--- src/rtl/btn_event.sv ---
// Press classifier behind the button debouncer: emits short-press, long-press and
// auto-repeat strobes from one debounced button level.
module btn_event #(
   parameter int CLOCK_FREQ = 50_000_000,
   parameter int LONG_MS    = 1000,
   parameter int REPEAT_MS  = 200
) (
   input  logic clk,
   input  logic rst,
   input  logic btn_level,
   output logic press_tick,
   output logic long_tick,
   output logic repeat_tick,
   output logic held
);

   localparam int TICKS_PER_MS = CLOCK_FREQ / 1000;
   localparam int PW = (TICKS_PER_MS > 1) ? $clog2(TICKS_PER_MS) : 1;
   localparam logic [PW-1:0] PRESC_LAST  = PW'(TICKS_PER_MS - 1);
   localparam logic [15:0]   LONG_LAST   = 16'(LONG_MS - 1);
   localparam logic [15:0]   REPEAT_LAST = (REPEAT_MS == 0) ? 16'd0 : 16'(REPEAT_MS - 1);

   typedef enum logic [1:0] {IDLE, PRESSED, LONG} state_t;

   state_t        state, state_nx;
   logic [PW-1:0] prescaler, prescaler_nx;
   logic [15:0]   ms_cnt, ms_cnt_nx;
   logic          press_nx, long_nx, repeat_nx, held_nx;
   logic          ms_strobe;

   assign ms_strobe = (prescaler == PRESC_LAST);

   always_ff @(posedge clk) begin
      if (rst) begin
         state       <= IDLE;
         prescaler   <= '0;
         ms_cnt      <= '0;
         press_tick  <= 1'b0;
         long_tick   <= 1'b0;
         repeat_tick <= 1'b0;
         held        <= 1'b0;
      end else begin
         state       <= state_nx;
         prescaler   <= prescaler_nx;
         ms_cnt      <= ms_cnt_nx;
         press_tick  <= press_nx;
         long_tick   <= long_nx;
         repeat_tick <= repeat_nx;
         held        <= held_nx;
      end
   end

   // Release is tested first in every state so it wins over threshold and repeat.
   always_comb begin
      state_nx     = state;
      prescaler_nx = ms_strobe ? '0 : prescaler + 1'b1;
      ms_cnt_nx    = ms_cnt;
      press_nx     = 1'b0;
      long_nx      = 1'b0;
      repeat_nx    = 1'b0;
      held_nx      = 1'b0;
      case (state)
         IDLE: begin
            if (btn_level) begin
               state_nx     = PRESSED;
               prescaler_nx = '0;
               ms_cnt_nx    = '0;
            end
         end
         PRESSED: begin
            if (!btn_level) begin
               state_nx = IDLE;
               press_nx = 1'b1;
            end else if (ms_strobe) begin
               if (ms_cnt == LONG_LAST) begin
                  state_nx     = LONG;
                  long_nx      = 1'b1;
                  held_nx      = 1'b1;
                  prescaler_nx = '0;
                  ms_cnt_nx    = '0;
               end else begin
                  ms_cnt_nx = ms_cnt + 16'd1;
               end
            end
         end
         LONG: begin
            held_nx = 1'b1;
            if (!btn_level) begin
               state_nx = IDLE;
               held_nx  = 1'b0;
            end else if (REPEAT_MS != 0 && ms_strobe) begin
               if (ms_cnt == REPEAT_LAST) begin
                  repeat_nx = 1'b1;
                  ms_cnt_nx = '0;
               end else begin
                  ms_cnt_nx = ms_cnt + 16'd1;
               end
            end
         end
         default: state_nx = IDLE;
      endcase
   end

endmodule

--- config.mk ---
export PLATFORM = asap7
export DESIGN_NAME = btn_event
export DESIGN_NICKNAME = d
export VERILOG_FILES = /design/src/rtl/btn_event.sv
export SDC_FILE = /design/constraint.sdc
export NUM_CORES = 1
export LEC_CHECK = 0
export BUFFER_PORTS_ARGS = -buffer_cell BUFx2_ASAP7_75t_R
export CORE_ASPECT_RATIO = 1.2
export CORE_UTILIZATION = 35
export CORNER = BC
export CTS_BUF_LIST = BUFx8_ASAP7_75t_R
export DETAILED_ROUTE_END_ITERATION = 10
export SYNTH_ARGS = -nofsm -noshare
export SYNTH_HDL_FRONTEND = slang
export SYNTH_SLANG_ARGS = --single-unit
--- constraint.sdc ---
# times in ps, capacitances in fF
create_clock -name clk -period 290 [get_ports clk]
set_clock_uncertainty 20 [all_clocks]
set_input_delay 72.5 -clock clk [delete_from_list [all_inputs] [get_ports clk]]
set_output_delay 72.5 -clock clk [all_outputs]
set_load 5 [all_outputs]
# [Word-level counts from Yosys, hierarchy flattened]
# Index checks and enable logic that the tools add are counted.
[classes] addsub=2 eq_ne=13 mux=27 bitwise=4 reduce_logical=6
[op_table] cell="16-bit 2-to-1 mux" n=12
[op_table] cell="16-bit case mux with 3 select lines" n=1
[op_table] cell="16-bit by 1-bit adder with 16-bit output, second input constant" n=2
[op_table] cell="16-bit case mux with 2 select lines" n=1
[op_table] cell="16-bit by 10-bit == test with 1-bit output, second input constant" n=1
[op_table] cell="16-bit == test, second input constant" n=1
[op_table] cell="16-bit by 8-bit == test with 1-bit output, second input constant" n=1
[op_table] cell="2-bit inequality test, second input constant" n=6
[op_table] cell="2-bit 2-to-1 mux" n=5
[op_table] cell="1-bit 2-to-1 mux" n=6
[op_table] cell="3-bit inequality test, second input constant" n=2
[op_table] cell="2-bit case mux with 3 select lines" n=1
[op_table] cell="6-bit AND reduction" n=1
[op_table] cell="1-bit NOT" n=4
[op_table] cell="4-bit AND reduction" n=1
[op_table] cell="4-bit OR reduction" n=1
[op_table] cell="3-bit nonzero test" n=1
[op_table] cell="2-bit by 1-bit == test with 1-bit output, second input constant" n=1
[op_table] cell="2-bit == test, second input constant" n=1
[op_table] cell="2-bit zero test" n=1
[op_table] cell="1-bit case mux with 2 select lines" n=1
[op_table] cell="2-bit OR reduction" n=1
[totals] regBits=38 inputBits=3 output_inout_bits=4 elab_cells=59

# [Depth between registers and ports, before layout]
# Gate-level depths: netlist of run 1.
[logic_depth] ltp_word=6 mapped_depth=7

# [Least setup slack after synthesis of run 1]
# Ideal clock, no wire load.
[synth_path] path_type="input-to-reg" from="in btn_level" to="reg ms_cnt[12]" setup_time_ps=15.4 t_arrival_ps=217.7 path_slack_ps=36.9 stages=7 n_path_buf=2 cell_sequence="BUFx2 > OAI21x1 > OR5x1 > BUFx2 > OR3x1 > OAI21x1 > AND4x2"
[synth_between] elab_chain_len=2 elab_cells_between_ends=4 cone_classes="eq/ne (3); reduce/logical (1)"
[synth_rtl] element="start: declaration" line_no="10" text="input logic btn_level,"
[synth_rtl] element="2-bit inequality test (no source line)"
[synth_rtl] element="6-bit AND reduction (no source line) *"
[synth_rtl] element="end signal: assignment" line_no="45" text="ms_cnt <= ms_cnt_nx;"
[synth_rtl] element="end: declaration" line_no="27" text="logic [15:0] ms_cnt, ms_cnt_nx;"
# Every way passes the cells marked *; elsewhere a longest branch is shown, timed or not.
# A chain may end at the register's enable or synchronous reset.

# [Worst setup path in the final report of run 1]
[layout_path] from="reg prescaler[0]" to="reg ms_cnt[15]"
[layout_between] elab_chain_len=3 elab_cells_between_ends=4 cone_classes="eq/ne (3); reduce/logical (1)"
[layout_rtl] element="start: declaration" line_no="26" text="logic [PW-1:0] prescaler, prescaler_nx;"
[layout_rtl] element="start signal: assignment" line_no="44" text="prescaler <= prescaler_nx;"
[layout_rtl] element="16-bit == test *" line_no="31" text="assign ms_strobe = (prescaler == PRESC_LAST);"
[layout_rtl] element="2-bit inequality test (no source line)"
[layout_rtl] element="6-bit AND reduction (no source line) *"
# Marks and branches as above.

==> flow_metrics.tcl, run 1 <==
set metrics [dict create \
    ios 7 \
    maxSlewHeadroom_pct 78.7 \
    place_inst 301 \
    endpoint_kind "flip-flop" \
    synth_compound_area_share_pct 13.8 \
    ant_nets 0 \
    die_h_um 12.1 \
    synth_comb_area_leader "simple AND/OR/NAND/NOR gates" \
    route.vias.total 1966 \
    ir_drop_uv 3040 \
    setup_tns_ps 0 \
    dpl_cell_area_um2 31.5 \
    hold_start "prescaler[9]" \
    synthToLayoutAreaGrowth_pct 10.5 \
    syn_area_per_cell_um2 0.128 \
    ys_seq_elements 38 \
    layout_common_cells "38 x DFFHQNx1, 24 x INVx1, 19 x OR3x1" \
    cts_root_buf "BUFx8" \
    layout-drive-gt1-share_pct 27.8 \
    utilization_pct 40.4 \
    fin_cells 309 \
    grt_overflow 0 \
    postCtsResizedCells 0 \
    synth_fa_ha_area_share_pct 0 \
    required_ps 299 \
    fmax_ghz 3.98 \
    fin_ws_ps 38.7 \
    syn_area_um2 29.5 \
    die_w_um 10.4 \
    viasPerCell 6.36 \
    dpl.hpwl_um 330 \
    worstSetupStartpoint "prescaler[0]" \
    grt_usage_pct 4.71 \
    maxCapViolCount 0 \
    yosys.area_share.simple_pct 40.7 \
    cts_buffers 5 \
    fin_crit_sh_pct 86.6 \
    design_area_um2 32.6 \
    coreArea_um2 80.8 \
    n_antenna_cell 0 \
    grt_pass1_vias 1830 \
    clk_pin_slew_ps 12 \
    h-tree-depth 2 \
    rsz0062_at_grt "false" \
    port_buffers 6 \
    ys_types 33 \
    power_density_nw_per_um2 11900 \
    ctsHoldBuffers 0 \
    post-route-min-period_ps 251 \
    grt_pass1_wl_um 787 \
    fin_nets 239 \
    drt_wl_total_um 464 \
    initial_utilization_pct 36.5 \
    cp_data_arrival_time_ps 260 \
    r2r-start "prescaler[0]" \
    hold_ws_ps 25.0 \
    gp_congestion 0.526 \
    syn_nets 233 \
    power.total_mw 0.389 \
    drtPass1Iterations 3 \
    wl_per_cell_um 1.50 \
    drcViolationCount 0 \
    dieArea_um2 125 \
    critPathMaxFanout 23 \
    outcome "finished clean" \
    max_slew.worst_pin.slew_ps 68.1 \
    grt_start_max_net_pins 24 \
    num_rows 36 \
    ys_warn_count 1 \
    finalHoldViolCount 0 \
    cts_sinks 38 \
    setup_violations 0 \
    syn_inst 230 \
    place_ws_ps 35.9 \
    hp-class "flip-flop to flip-flop" \
    cts_setup_buffers 0 \
    critical_path_class "flip-flop to flip-flop" \
    p_leak_nw 19.5 \
    final_common_cell "DFFHQNx1" \
    num-fill-cells 390 \
    detail_route.iter0.violations 45 \
    start_kind "flip-flop" \
    synth-xor-area-share_pct 1.14 \
    cts_tree "built" \
    final_max_slew_viol_count 0 \
    seq_area_frac_synth_pct 37.5 \
    clock_latency_ps 36 \
    clockBufferDepth 2 \
]
-- per-layer routing --
metal  track usage, %  part of all wire [%]  wire (um)  vias to the layer above
M6                  0                     0          0                        0
M7                  0                     0          0                        -
M4               1.44                   4.1         19                       12
M1                  -                     -          -                      827
M5               1.61                   2.4         11                        0
M2               10.3                    42        196                     1066
M3               9.58                    51        237                       61
-- report_power, final --
part	switching (mW)	internal [mW]	total [mW]
clock	0.0684	0.0953	0.164
sequential	0.00327	0.200	0.203
combinational	0.0139	0.00830	0.0222
-- layout make-up --
type                            instances  area, um^2  area share [%]
Clock buffer                            6        1.05            3.22
Clock inverter                          2       0.102           0.313
Inverter                               23        1.01            3.08
Multi-Input combinational cell        157        16.4            50.3
Sequential cell                        38        11.1            34.0
Tap cell                               72        2.10            6.43
Timing Repair Buffer                   11       0.875            2.68
-- logic make-up after synthesis --
group                     after synthesis
and+or+nand+nor                       123
DFF                                    38
buffers and inverters                  35
AOI/OAI and AO/OA                      32
xor gates and xnor gates                2
-- synthesized netlist by cell type (all sizes together) --
library cell   n  area share, %
OA211          3            1.2
BUF           12            3.5
INV           23            3.4
NAND2         17            5.0
OA21           4            1.4
NOR2           5            1.5
DFFHQN        38             38
NOR3           4            2.2
OR4           15            5.2
AOI21          2           0.79
AND4          18            6.7
AOI211         1           0.59
OAI21         15            5.9
AO31           1           0.79
AND3          17            5.1
OR5            3            1.2
AND2           9            2.7
XNOR2          1           0.59
OA31           3            2.2
XOR2           1           0.54
OR2           12            3.8
AO21           3           0.89
AND5           2           0.79
OR3           21            6.5
-- state kept, by name, summed over array words and instances, names as in the netlist --
name / count
ms_cnt: 16
long_tick: 1
repeat_tick: 1
held: 1
press_tick: 1
prescaler: 16
state: 2
-- path summary, 6_finish.rpt --
| kind | to | slack [ps] | cells past startpoint |
|---|---|---|---|
| setup / recovery | ms_cnt[15] | 39 | 6 |
| hold / removal | prescaler[9] | 25 | 2 |
| setup reg to reg | ms_cnt[15] | 39 | 6 |
| hold reg to reg | prescaler[9] | 25 | 2 |
-- worst max-delay path, cell delays in order, from the launching register on --
cell,delay (ps)
DFFHQNx1,54
OR4x1,38
OR4x1,31
OA31x2,19
BUFx3,30
OAI21x1,16
AND4x2,26
Power figures use the tool's default switching activity.
==> inputs of run 2 (changes only) <==
==> constraint.sdc (replaced) <==
# times in ps, capacitances in fF
create_clock -name clk -period 290 [get_ports clk]
set_clock_uncertainty 20 [all_clocks]
set_input_delay 14.5 -clock clk [delete_from_list [all_inputs] [get_ports clk]]
set_output_delay 14.5 -clock clk [all_outputs]
set_load 5 [all_outputs]
==> run 2 against run 1 <==
  * Die area did not move
  * Design area rose by 1.3%
  * Sequential share of layout area fell by 0.43 points
  * Critical endpoint is now prescaler[15]
  * Clock-buffer cell count did not move
==> flow_metrics.tcl, run 2 (synthesized netlist as in run 1, its figures left out) <==
set metrics [dict create \
    critPathMaxFanout 7 \
    reg2reg_depth 5 \
    clockPowerShare_pct 41.9 \
    cp_cell_sequence "OR5x1 > OR5x2 > OR4x2 > OR3x1 > AND3x2" \
    cts_setup_buffers 0 \
    coreArea_um2 80.8 \
    fmax_ghz 3.98 \
    power.share.sequential_pct 52.1 \
    num_rows 36 \
    multiInputGateArea_um2 16.4 \
    fin_nets 245 \
    route.vias.total 1993 \
    power_density_nw_per_um2 11800 \
    wl_m2_um 195 \
    num-fill-cells 412 \
    intPower_mw 0.305 \
    place_ws_ps 37.1 \
    required_ps 301 \
    initial_utilization_pct 36.5 \
    ant_nets 0 \
    h-tree-depth 2 \
    cts_root_buf "BUFx8" \
    outcome "finished clean" \
    setup_violations 0 \
    fin_ws_ps 38.9 \
    drtPass1Iterations 4 \
    routed.top_layer "M5" \
    ios 7 \
    n_antenna_cell 0 \
    regArea_um2 11.1 \
    endpoint_kind "flip-flop" \
    layout_common_cells "38 x DFFHQNx1, 24 x INVx1, 19 x OR3x1" \
    detail_route.iter0.violations 23 \
    critPathCapture "prescaler[15]" \
    r2r_end "prescaler[15]" \
    critPathBufInv 0 \
    cts_tree "built" \
    cts_buffers 5 \
    worstSetupStartpoint "prescaler[0]" \
    dr_wl_m3_um 242 \
    critical_path_class "flip-flop to flip-flop" \
    crit_slowest_cell "DFFHQNx1" \
    clockBufferDepth 2 \
    path_delay_family "simple AND/OR/NAND/NOR gates" \
    viasPerCell 6.33 \
    ir_drop_uv 3930 \
    die_w_um 10.4 \
    finalHoldViolCount 0 \
    drcViolationCount 0 \
    max_slew.worst_pin.slew_ps 88.9 \
    setup_tns_ps 0 \
    maxSlewHeadroom_pct 72.2 \
    cp.depth 5 \
    grt_usage_pct 4.75 \
    reg_top3 "ms_cnt: 16 flops, prescaler: 16 flops, state: 2 flops" \
    die_h_um 12.1 \
    grt_pass1_vias 1906 \
    drt_wl_total_um 470 \
    power_frac_comb_pct 6.0 \
    dpl.hpwl_um 332 \
    fin_crit_sh_pct 86.6 \
    dieArea_um2 125 \
    wl_per_cell_um 1.49 \
    dr_wl_m4_um 22 \
    post-route-min-period_ps 251 \
    p_leak_nw 19.8 \
    rsz0062_at_grt "false" \
    r2r_setup_slack_ps 39 \
    gp_congestion 0.518 \
    synthToLayoutAreaGrowth_pct 12.0 \
    layout-drive-gt1-share_pct 29.6 \
    maxCapViolCount 0 \
    grt_pass1_wl_um 796 \
    grt_overflow 0 \
    cp_slowest_stage_delay_ps 54 \
    switching_share_pct 21.9 \
    grt_start_max_net_pins 24 \
    hp-class "input port to flip-flop" \
    cts_sinks 38 \
    clock_latency_ps 37 \
    cp_data_arrival_time_ps 262 \
    r2r-start "prescaler[0]" \
    start_kind "flip-flop" \
    clk_pin_slew_ps 13 \
    power_switching_mw 0.0853 \
    final_common_cell "DFFHQNx1" \
    final_max_slew_viol_count 0 \
    port_buffers 6 \
]
-- run 2: cell count changes in the layout (fill, tap and decap cells not counted) --
cell   delta
BUFx2     +7
BUFx3     -1
-- run 2: final cells by class --
class | instances | area share [%]
repair buffers | 17 | 3.93
multi-input cells | 157 | 49.7
clock inverters | 2 | 0.309
inverters | 23 | 3.04
well taps | 72 | 6.35
flip-flops and latches | 38 | 33.5
clock buffers | 6 | 3.18
-- run 2: how the worst min path moves through the flow --
stage | from | end | slack, ps | cells past startpoint
after global routing | rst | prescaler[3] | 2 | 5
after global placement | rst | press_tick | 16 | 3
after detailed placement | rst | press_tick | 17 | 3
final | rst | prescaler[3] | 0.2 | 5
after CTS | rst | prescaler[3] | 0.4 | 5
after floorplan | rst | press_tick | -0.8 | 2
-- run 2: tightest hold or removal path, stage by stage --
cell,delay (ps)
BUFx2,10
BUFx2,14
BUFx2,14
AOI21x1,6
AND3x1,10
-- run 2: power groups by stage --
stage	registers, mW	clock network, mW	logic (mW)
detailed placement	0.209	0	0.0218
global placement	0.209	0	0.0218
CTS	0.203	0.166	0.0236
floorplan	0.208	0	0.0217
finish	0.203	0.163	0.0235
global route	0.203	0.171	0.0246
-- run 2: what timing repair did --
action / CTS / global route
hold endpoints to repair: 13 / 0
hold buffers: 7 / 0
resized for setup: 0 / 0
-- run 2: through the flow --
stage	hold slack, ps	std cells	utilization [%]	cell area, um^2	total power, mW
final	0.236	315	40.9	33.1	0.390
after global routing	2.07	315	40.9	33.1	0.399
after CTS	0.354	315	40.9	33.1	0.393
after detailed placement	16.5	300	38.8	31.4	0.231
after global placement	16.3	300	38.8	31.4	0.231
after floorplan	-0.791	230	-	29.5	0.230
-- run 2: metal layers --
metal / track usage [%] / vias up
M1: - / 840
M2: 10.1 / 1081
M3: 9.92 / 63
M4: 1.35 / 9
M5: 1.58 / 0
M6: 0 / 0
M7: 0 / -
==> inputs of run 3 (changes only) <==
BUFFER_PORTS_ARGS = -buffer_cell BUFx3_ASAP7_75t_R   (was -buffer_cell BUFx2_ASAP7_75t_R)
CAP_MARGIN = 30   (was unset)
==> run 3 against run 2 <==
  * Setup slack improved by 1.6 ps
  * Non-clock buffer count increased by 1
  * Global-route usage increased by 0.26 points
  * Critical path depth increased by 1
  * Clock-buffer cell count decreased by 1
  * Die area unchanged
  * Core utilization increased by 0.18 points
  * Hold slack improved by 3.5 ps
  * Final cell count increased by 0.32%
  * Highest routed layer unchanged
==> flow_metrics.tcl, run 3 (synthesized netlist as in run 1, its figures left out) <==
set metrics [dict create \
    utilization_pct 41.1 \
    grt_start_max_net_pins 24 \
    hold_start "btn_level" \
    initial_utilization_pct 36.5 \
    detail_route.iter0.violations 34 \
    finalHoldViolCount 0 \
    outcome "finished clean" \
    cts_buffers 5 \
    drt_wl_total_um 481 \
    design_area_um2 33.2 \
    coreArea_um2 80.8 \
    cts_setup_buffers 0 \
    hold_ws_ps 3.72 \
    port_buffers 6 \
    clock_latency_ps 37 \
    layout_common_cells "38 x DFFHQNx1, 23 x INVx1, 19 x OR3x1" \
    die_h_um 12.1 \
    reg2reg_depth 6 \
    use_m2_pct 10.9 \
    dpl.hpwl_um 332 \
    layout-drive-gt1-share_pct 30.3 \
    min_path_cells 4 \
    cts_tree "built" \
    r2r-start "prescaler[0]" \
    grt_usage_pct 5.00 \
    p_leak_nw 20.0 \
    switching_share_pct 24.6 \
    synthToLayoutAreaGrowth_pct 12.4 \
    max_slew.worst_pin.slew_ps 91.4 \
    reg_top3 "ms_cnt: 16 flops, prescaler: 16 flops, state: 2 flops" \
    grt_util_m4_pct 1.44 \
    wl_per_cell_um 1.52 \
    clockBufferDepth 2 \
    h-tree-depth 2 \
    ant_nets 0 \
    gp_congestion 0.555 \
    drcViolationCount 0 \
    cp_data_arrival_time_ps 258 \
    hp-class "input port to flip-flop" \
    place_ws_ps 38.2 \
    setup_violations 0 \
    worstHoldEndpoint "state[1]" \
    m3_usage_pct 10.2 \
    endpoint_kind "flip-flop" \
    required_ps 299 \
    dpl_cell_area_um2 31.6 \
    grt_pass1_vias 1939 \
    maxSlewHeadroom_pct 71.4 \
    die_w_um 10.4 \
    final_max_slew_viol_count 0 \
    final_common_cell "DFFHQNx1" \
    viasPerCell 6.52 \
    grt_pass1_wl_um 832 \
    num_rows 36 \
    post-route-min-period_ps 249 \
    route.vias.total 2059 \
    fmax_ghz 4.01 \
    critPathMaxFanout 23 \
    start_kind "flip-flop" \
    power_frac_comb_pct 6.3 \
    r2r_setup_slack_ps 41 \
    cts_root_buf "BUFx8" \
    fin_nets 246 \
    clockPowerShare_pct 41.7 \
    critical_path_class "flip-flop to flip-flop" \
    n_antenna_cell 0 \
    maxCapViolCount 0 \
    rsz0062_at_grt "false" \
    fin_ws_ps 40.5 \
    grt_overflow 0 \
    power.total_mw 0.390 \
    setup_tns_ps 0 \
    fin_cells 316 \
    power_switching_mw 0.0960 \
    intPower_mw 0.294 \
    r2r_end "ms_cnt[12]" \
    power.share.sequential_pct 52.0 \
    ir_drop_uv 2940 \
    dieArea_um2 125 \
    cts_sinks 38 \
    grt.busiest_layer "M2" \
    ios 7 \
    place_inst 301 \
    clk_pin_slew_ps 13 \
    power_density_nw_per_um2 11800 \
    fin_crit_sh_pct 86.0 \
    drtPass1Iterations 2 \
]
==> run 3: changes by cell type in the layout (fill, tap and decap cells not counted) <==
cell	previous run	this run
BUFx3	4	11
BUFx2	13	7
INVx3	0	2
BUFx8	6	5
INVx1	24	23
INVx2	1	0
INVx5	0	1
==> run 3: how the worst max path moves through the flow <==
stage / from / endpoint / cells after the start
CTS: prescaler[0] / prescaler[15] / 5
global placement: prescaler[0] / prescaler[15] / 5
floorplan: prescaler[2] / prescaler[15] / 5
finish: prescaler[0] / ms_cnt[12] / 6
global route: prescaler[0] / ms_cnt[15] / 6
detailed placement: prescaler[0] / prescaler[15] / 5
==> run 3: cell type report <==
class | count | area (um^2)
Clock inverter | 3 | 0.248
Clock buffer | 5 | 0.875
Timing Repair Buffer | 18 | 1.47
Fill cell | 419 | 47.6
Inverter | 23 | 1.01
Sequential cell | 38 | 11.1
Multi-Input combinational cell | 157 | 16.4
Tap cell | 72 | 2.10
==> run 3: layer usage <==
metal,wire [um],vias to the layer above
M1,-,841
M2,205,1136
M3,242,70
M4,21,12
M5,11,0
M6,0,0
M7,0,-
==> run 3: repair_timing <==
item                                   4_1_cts  5_1_grt
endpoints found under the hold margin       12        0
gates resized for setup                      0        0
hold buffers                                 7        0
==> run 3: power by group through the flow <==
stage | logic, mW | clock network (mW) | registers (mW)
final | 0.0245 | 0.163 | 0.203
after floorplan | 0.0217 | 0 | 0.208
after global placement | 0.0227 | 0 | 0.209
after detailed placement | 0.0227 | 0 | 0.209
after CTS | 0.0246 | 0.163 | 0.203
after global routing | 0.0258 | 0.168 | 0.203
==> run 3: critical path: stages, from the launching register on <==
cell	delay, ps
DFFHQNx1	55
OR4x1	38
OR4x1	30
OA31x2	19
BUFx3	30
OAI21x1	17
AND4x2	26
